[config.mk]
export PLATFORM = ihp-sg13g2
export DESIGN_NAME = id_ex_pipe_reg_flat
export DESIGN_NICKNAME = d
export VERILOG_FILES = /design/src/rtl/id_ex_pipe_reg_if.sv /design/src/rtl/id_ex_pipe_reg.sv /design/src/flat_wrapper.sv
export SDC_FILE = /design/constraint.sdc
export NUM_CORES = 1
export LEC_CHECK = 0
export ABC_CLOCK_PERIOD_IN_PS = 2500
export BUFFER_PORTS_ARGS = -buffer_cell sg13g2_buf_2
export CAP_MARGIN = 20
export CORE_MARGIN = 20
export CORE_UTILIZATION = 46
export DETAILED_ROUTE_END_ITERATION = 8
export PLACE_DENSITY = 0.77
export SKIP_CTS_REPAIR_TIMING = 1
export SKIP_LAST_GASP = 1
export SLEW_MARGIN = 10
export SYNTH_ARGS = -nofsm -noshare
export SYNTH_HDL_FRONTEND = slang
export SYNTH_SLANG_ARGS = --single-unit
[constraint.sdc]
create_clock -name REG_CLOCK -period 2.5 [get_ports REG_CLOCK]
set_input_delay 0.5 -clock REG_CLOCK [delete_from_list [all_inputs] [get_ports REG_CLOCK]]
set_output_delay 0.5 -clock REG_CLOCK [all_outputs]
set_load 0.02 [all_outputs]
[src/rtl/id_ex_pipe_reg_if.sv]
// Decode/execute bundle for id_ex_pipe_reg.
// master = decode+execute side, slave = the pipeline register.
interface id_ex_pipe_reg_if #(
  parameter int XLEN      = 32,
  parameter int NUM_WORDS = 9,
  parameter int CTRL_W    = 7,
  parameter int CNT_W     = 16
);
  logic                      DEC_VALID_IN;
  logic [XLEN-1:0]           DEC_IR;
  logic [NUM_WORDS*XLEN-1:0] DEC_WORDS;
  logic [CTRL_W-1:0]         DEC_CTRL;
  logic                      DEC_MEMREAD_2;
  logic                      EX_FLUSH;
  logic                      EX_STALL;
  logic                      DEC_STALL;
  logic                      EX_VALID;
  logic [XLEN-1:0]           EX_IR;
  logic [NUM_WORDS*XLEN-1:0] EX_WORDS;
  logic [CTRL_W-1:0]         EX_CTRL;
  logic                      EX_MEMREAD_2;
  logic [4:0]                EX_RD;
  logic [CNT_W-1:0]          HAZ_CNT;
  logic [CNT_W-1:0]          FLUSH_CNT;

  modport master (
    output DEC_VALID_IN, DEC_IR, DEC_WORDS,
    output DEC_CTRL, DEC_MEMREAD_2,
    output EX_FLUSH, EX_STALL,
    input  DEC_STALL, EX_VALID, EX_IR,
    input  EX_WORDS, EX_CTRL, EX_MEMREAD_2,
    input  EX_RD, HAZ_CNT, FLUSH_CNT
  );

  modport slave (
    input  DEC_VALID_IN, DEC_IR, DEC_WORDS,
    input  DEC_CTRL, DEC_MEMREAD_2,
    input  EX_FLUSH, EX_STALL,
    output DEC_STALL, EX_VALID, EX_IR,
    output EX_WORDS, EX_CTRL, EX_MEMREAD_2,
    output EX_RD, HAZ_CNT, FLUSH_CNT
  );
endinterface

[src/rtl/id_ex_pipe_reg.sv]
// Decode-to-execute register: valid bit, stall, flush, load-use bubble.
// Ports: REG_CLOCK, REG_RESET (sync, active-low), bus (slave modport).
module id_ex_pipe_reg #(
  parameter int XLEN      = 32,
  parameter int NUM_WORDS = 9,
  parameter int CTRL_W    = 7,
  parameter int HAZARD_EN = 1,
  parameter int CNT_W     = 16
) (
  input logic REG_CLOCK,
  input logic REG_RESET,
  id_ex_pipe_reg_if.slave bus
);
  localparam int WW = NUM_WORDS * XLEN;

  logic              valid_q, valid_d;
  logic [XLEN-1:0]   ir_q, ir_d;
  logic [WW-1:0]     words_q, words_d;
  logic [CTRL_W-1:0] ctrl_q, ctrl_d;
  logic              mr_q, mr_d;
  logic [CNT_W-1:0]  haz_q, haz_d;
  logic [CNT_W-1:0]  fl_q, fl_d;
  logic [4:0]        ex_rd;
  logic              rs_hit;
  logic              hazard;

  assign ex_rd = ir_q[11:7];

  // rs1 and rs2 fields compared for every format (conservative).
  assign rs_hit = (ex_rd == bus.DEC_IR[19:15])
                | (ex_rd == bus.DEC_IR[24:20]);

  assign hazard = (HAZARD_EN != 0)
                & bus.DEC_VALID_IN
                & valid_q & mr_q
                & (ex_rd != 5'd0) & rs_hit;

  always_comb begin
    valid_d = valid_q;
    ir_d    = ir_q;
    words_d = words_q;
    ctrl_d  = ctrl_q;
    mr_d    = mr_q;
    haz_d   = haz_q;
    fl_d    = fl_q;
    if (bus.EX_FLUSH) begin
      valid_d = 1'b0;
      ir_d    = bus.DEC_IR;
      words_d = bus.DEC_WORDS;
      ctrl_d  = '0;
      mr_d    = 1'b0;
      if (fl_q != '1) fl_d = fl_q + 1'b1;
    end else if (bus.EX_STALL) begin
      valid_d = valid_q;
    end else if (hazard) begin
      valid_d = 1'b0;
      ir_d    = bus.DEC_IR;
      words_d = bus.DEC_WORDS;
      ctrl_d  = '0;
      mr_d    = 1'b0;
      if (haz_q != '1) haz_d = haz_q + 1'b1;
    end else begin
      valid_d = bus.DEC_VALID_IN;
      ir_d    = bus.DEC_IR;
      words_d = bus.DEC_WORDS;
      ctrl_d  = bus.DEC_VALID_IN ? bus.DEC_CTRL : '0;
      mr_d    = bus.DEC_VALID_IN & bus.DEC_MEMREAD_2;
    end
  end

  always_ff @(posedge REG_CLOCK) begin
    if (!REG_RESET) begin
      valid_q <= 1'b0;
      ir_q    <= '0;
      words_q <= '0;
      ctrl_q  <= '0;
      mr_q    <= 1'b0;
      haz_q   <= '0;
      fl_q    <= '0;
    end else begin
      valid_q <= valid_d;
      ir_q    <= ir_d;
      words_q <= words_d;
      ctrl_q  <= ctrl_d;
      mr_q    <= mr_d;
      haz_q   <= haz_d;
      fl_q    <= fl_d;
    end
  end

  assign bus.DEC_STALL = REG_RESET & ~bus.EX_FLUSH
                       & (bus.EX_STALL | hazard);

  assign bus.EX_VALID     = valid_q;
  assign bus.EX_IR        = ir_q;
  assign bus.EX_WORDS     = words_q;
  assign bus.EX_CTRL      = ctrl_q;
  assign bus.EX_MEMREAD_2 = mr_q;
  assign bus.EX_RD        = ex_rd;
  assign bus.HAZ_CNT      = haz_q;
  assign bus.FLUSH_CNT    = fl_q;
endmodule

[src/flat_wrapper.sv]
// flat-port wrapper written by rule: the top's interface ports become plain ports
module id_ex_pipe_reg_flat 
#(
  parameter int XLEN      = 32,
  parameter int NUM_WORDS = 9,
  parameter int CTRL_W    = 7,
  parameter int HAZARD_EN = 1,
  parameter int CNT_W     = 16
)
  (REG_CLOCK, REG_RESET, bus_DEC_VALID_IN, bus_DEC_IR, bus_DEC_WORDS, bus_DEC_CTRL, bus_DEC_MEMREAD_2, bus_EX_FLUSH, bus_EX_STALL, bus_DEC_STALL, bus_EX_VALID, bus_EX_IR, bus_EX_WORDS, bus_EX_CTRL, bus_EX_MEMREAD_2, bus_EX_RD, bus_HAZ_CNT, bus_FLUSH_CNT);
  id_ex_pipe_reg_if #(.XLEN(XLEN), .NUM_WORDS(NUM_WORDS), .CTRL_W(CTRL_W), .CNT_W(CNT_W)) bus_i ();
  input logic REG_CLOCK;
  input logic REG_RESET;
  input wire logic [$bits(bus_i.DEC_VALID_IN)-1:0] bus_DEC_VALID_IN;
  input wire logic [$bits(bus_i.DEC_IR)-1:0] bus_DEC_IR;
  input wire logic [$bits(bus_i.DEC_WORDS)-1:0] bus_DEC_WORDS;
  input wire logic [$bits(bus_i.DEC_CTRL)-1:0] bus_DEC_CTRL;
  input wire logic [$bits(bus_i.DEC_MEMREAD_2)-1:0] bus_DEC_MEMREAD_2;
  input wire logic [$bits(bus_i.EX_FLUSH)-1:0] bus_EX_FLUSH;
  input wire logic [$bits(bus_i.EX_STALL)-1:0] bus_EX_STALL;
  output wire logic [$bits(bus_i.DEC_STALL)-1:0] bus_DEC_STALL;
  output wire logic [$bits(bus_i.EX_VALID)-1:0] bus_EX_VALID;
  output wire logic [$bits(bus_i.EX_IR)-1:0] bus_EX_IR;
  output wire logic [$bits(bus_i.EX_WORDS)-1:0] bus_EX_WORDS;
  output wire logic [$bits(bus_i.EX_CTRL)-1:0] bus_EX_CTRL;
  output wire logic [$bits(bus_i.EX_MEMREAD_2)-1:0] bus_EX_MEMREAD_2;
  output wire logic [$bits(bus_i.EX_RD)-1:0] bus_EX_RD;
  output wire logic [$bits(bus_i.HAZ_CNT)-1:0] bus_HAZ_CNT;
  output wire logic [$bits(bus_i.FLUSH_CNT)-1:0] bus_FLUSH_CNT;
  assign bus_i.DEC_VALID_IN = bus_DEC_VALID_IN;
  assign bus_i.DEC_IR = bus_DEC_IR;
  assign bus_i.DEC_WORDS = bus_DEC_WORDS;
  assign bus_i.DEC_CTRL = bus_DEC_CTRL;
  assign bus_i.DEC_MEMREAD_2 = bus_DEC_MEMREAD_2;
  assign bus_i.EX_FLUSH = bus_EX_FLUSH;
  assign bus_i.EX_STALL = bus_EX_STALL;
  assign bus_DEC_STALL = bus_i.DEC_STALL;
  assign bus_EX_VALID = bus_i.EX_VALID;
  assign bus_EX_IR = bus_i.EX_IR;
  assign bus_EX_WORDS = bus_i.EX_WORDS;
  assign bus_EX_CTRL = bus_i.EX_CTRL;
  assign bus_EX_MEMREAD_2 = bus_i.EX_MEMREAD_2;
  assign bus_EX_RD = bus_i.EX_RD;
  assign bus_HAZ_CNT = bus_i.HAZ_CNT;
  assign bus_FLUSH_CNT = bus_i.FLUSH_CNT;
  id_ex_pipe_reg #(.XLEN(XLEN), .NUM_WORDS(NUM_WORDS), .CTRL_W(CTRL_W), .HAZARD_EN(HAZARD_EN), .CNT_W(CNT_W)) u_core (.REG_CLOCK(REG_CLOCK), .REG_RESET(REG_RESET), .bus(bus_i));
endmodule
==> impl_results.md <==
- Status: finished clean
- Clk sinks: 361
- Max_cap viols: 0
- Antenna Cells: 0
- Final Hold Violating Endpoints: 0
- Post-DP HPWL: 65890 um
- CP max stage delay: 270 ps
- Crit end category: output pin
- Tot GR Track Use: 11.38%
- First-pass DRT Iterations: 4
- CTS HTree Levels: 3
- Via count: roughly 12000
- Initial Utilization: 47.30%
- Critical-path top delay cell: a22oi_1
- Setup_tns: 0 ps
- Initial antenna violation count: 0
- Longest Clk Path Bufs: 3
- Worst EP required: ~2000 ps
- Finished Layout Cells: between 2000 and 2500
- Final Max Tran Viols: 0
- Drc violations: 0
- CP arrival: around 1500 ps
- Final Util: about two thirds
- Hold crit path type: reg -> reg
- Rows: 65
- DR top layer: Metal5
- Pins over their fanout limit: 0
- RSZ-0062 raised after global routing: no
- Port Buf Inserts: about 700
- Fin crit share: 80.29%
- Register area share after synthesis: around 60%
- FF-to-FF path depth: 6
- Hold Path Depth: 2
- FILL cells: roughly 2900
- CP top delay family: simple AND/OR/NAND/NOR gates
- Overall die height: roughly 300 um
- Cell variety after synth: 30
- Max Clock Freq: about 500 MHz
- DIE AREA: around 0.085 mm^2
- Remaining global-route overflow: 0
- Leak pwr: between 1500 and 2000 nW
- Final clock skew: between 7 and 8 ps
- Wire length on Metal3: around 40000 um
- # IOs: 700
- Worst slew pin tran: around 380 ps
- #FFs+latches synth: between 300 and 400
- Die Width: 292.1 um
- Yosys top cell area share: 60.50%
- Worst-path fanout max: 8
- First-pass GRT wire length: 108300 um
- Via density: roughly 5
- Synth Flop Type: dfrbpq_1
- Most instantiated cells after synthesis: dfrbpq_1, and2_1, mux2_1, buf_1, nor2_1
- Via count of the first global-routing pass: between 10000 and 15000
- Wire length on Metal2: between 30000 and 40000 um
- Worst path depth: 6
- Worst setup SP type: register
- Layout Nets: around 2800
- Root Buffer Master: buf_8
- Post-route ant nets: 0
- Buf+Inv Stages, Crit Path: 1
- CP cell instances: xor2_1, nor3_1, a22oi_1, nor4_1, or2_1, buf_2
- # Taps: 0
- Design Power: approximately 14 mW
- Mapped Avg Cell Area: ~22 um^2
- Drt total wl: approximately 78000 um
- Metal4 wire len: between 1000 and 1500 um
- Placed Cells: around 2400
- Starting DRT DRC Count: 500
- Cell with the most instances after synthesis: dfrbpq_1
- Core Area: about 0.062 mm^2
- Largest net degree at the start of global routing: 9
- Gate Count Post-Synth: 1307
- Ranking of synthesized cells by area: dfrbpq_1, mux2_1, and2_1
- Pwr Density: approximately 350 mW/mm^2
- Share of post-route cells with drive strength above 1: 31.43%
- Relative slew slack: between 80% and 90%
- CTS Buf Count: between 50 and 60
- Clk slew on worst S/H paths: roughly 30 ps
- Synth area leader: dfrbpq_1
- Synth-to-Final Area Change: 39.72%
- Crit path kind: reg -> out
- Mapped Area: between 0.02 and 0.03 mm^2
- CTS tree: done
- Synth warnings: 1
- GPL Wtd Cong: approximately 0.67
- Endpoints failing setup: 0
- WL/cell: between 30 and 40 um
- Clock latency on the worst-skew pair: around 330 ps
- VDD IR max: approximately 6.6 mV
- Final min period: roughly 2000 ps
==> worst reg2reg max path: cells and delay by family, from the launching register on <==
family | cells | stage delay [ps]
AOI/OAI and AO/OA | 1 | 270
xor gates and xnor gates | 1 | 140
muxes | 1 | 200
DFF | 1 | 250
buffers and inverters | 1 | 210
and+or+nand+nor | 2 | 350
==> logic make-up after synthesis <==
group	count (synthesis)	share of synthesized area, %
mux	331	20.54
flops	361	60.50
compound gates	30	0.9991
xor+xnor	23	1.142
other cells	1	0.02483
buf+inv	110	2.824
simple gates	451	13.97
==> flip-flops by register name, indices dropped and copies added, names as in the netlist <==
signal                   cells
u_core.bus.EX_WORDS        288
u_core.bus.EX_IR            32
u_core.bus.FLUSH_CNT        16
u_core.bus.HAZ_CNT          16
u_core.bus.EX_CTRL           7
u_core.bus.EX_MEMREAD_2      1
u_core.bus.EX_VALID          1
==> per-stage QoR <==
step | hold WS [ps] | setup WS, ps | cell area, um^2
final | 286.6 | 492.7 | 40840
after global routing | 312.5 | 338.6 | 40840
after CTS | 286.7 | 448.3 | 40840
after detailed placement | 277.7 | 509.5 | 38400
after global placement | 271.9 | 534.9 | 38400
after floorplan | 322.7 | 746.9 | 31850
==> metal layers <==
metal   vias to the layer above  GRT usage, %
Metal5                        -             0
Metal3                      127         20.83
Metal4                        4        0.1767
Metal2                     5443         24.86
Metal1                     6591             -
==> where the power goes <==
part	internal (mW)	switching, mW
Sequential	8.17	0.132
Combinational	0.685	0.676
Clock	3.10	1.65
Total	12.0	2.46
==> cell type report <==
type                            count  area, um^2  share of cell area, %
Sequential cell                   361       17690                  43.30
Clock inverter                      1       5.443                0.01333
Timing Repair Buffer              821        7279                  17.82
Tie cell                          361        2620                  6.415
Inverter                           19       103.4                 0.2532
Multi-Input combinational cell    835       10720                  26.24
Clock buffer                       58        2435                  5.962
==> layout by cell type (no fill, tap or decap), types with 3 or more instances in the layout <==
master	Yosys	layout
and2_1	332	332
a21oi_1	13	13
nor4_1	7	7
xnor2_1	9	9
xor2_1	14	14
buf_2	34	706
buf_8	0	11
nor3_1	12	12
tiehi	1	361
buf_1	57	112
nand4_1	8	8
inv_1	19	20
nor2b_1	3	3
nor2_1	39	39
nand3_1	8	8
nand2b_1	3	3
and3_1	3	3
dfrbpq_1	361	361
or2_1	3	3
o21ai_1	12	12
buf_16	0	49
or3_1	3	3
mux2_1	331	331
nand2_1	22	22
==> worst paths after layout <==
| path | startpoint | end | slack [ps] |
|---|---|---|---|
| max | u_core.bus.EX_IR[7]$_SDFFE_PN0P_ | bus_DEC_STALL | 490 |
| min | u_core.bus.EX_CTRL[5]$_SDFFE_PP0N_ | u_core.bus.EX_CTRL[5]$_SDFFE_PP0N_ | 290 |
| max reg2reg | u_core.bus.EX_IR[7]$_SDFFE_PN0P_ | u_core.bus.HAZ_CNT[11]$_SDFFE_PN0P_ | 970 |
| min reg2reg | u_core.bus.EX_CTRL[5]$_SDFFE_PP0N_ | u_core.bus.EX_CTRL[5]$_SDFFE_PP0N_ | 290 |
Note: power is estimated with default switching activity, not from simulation.
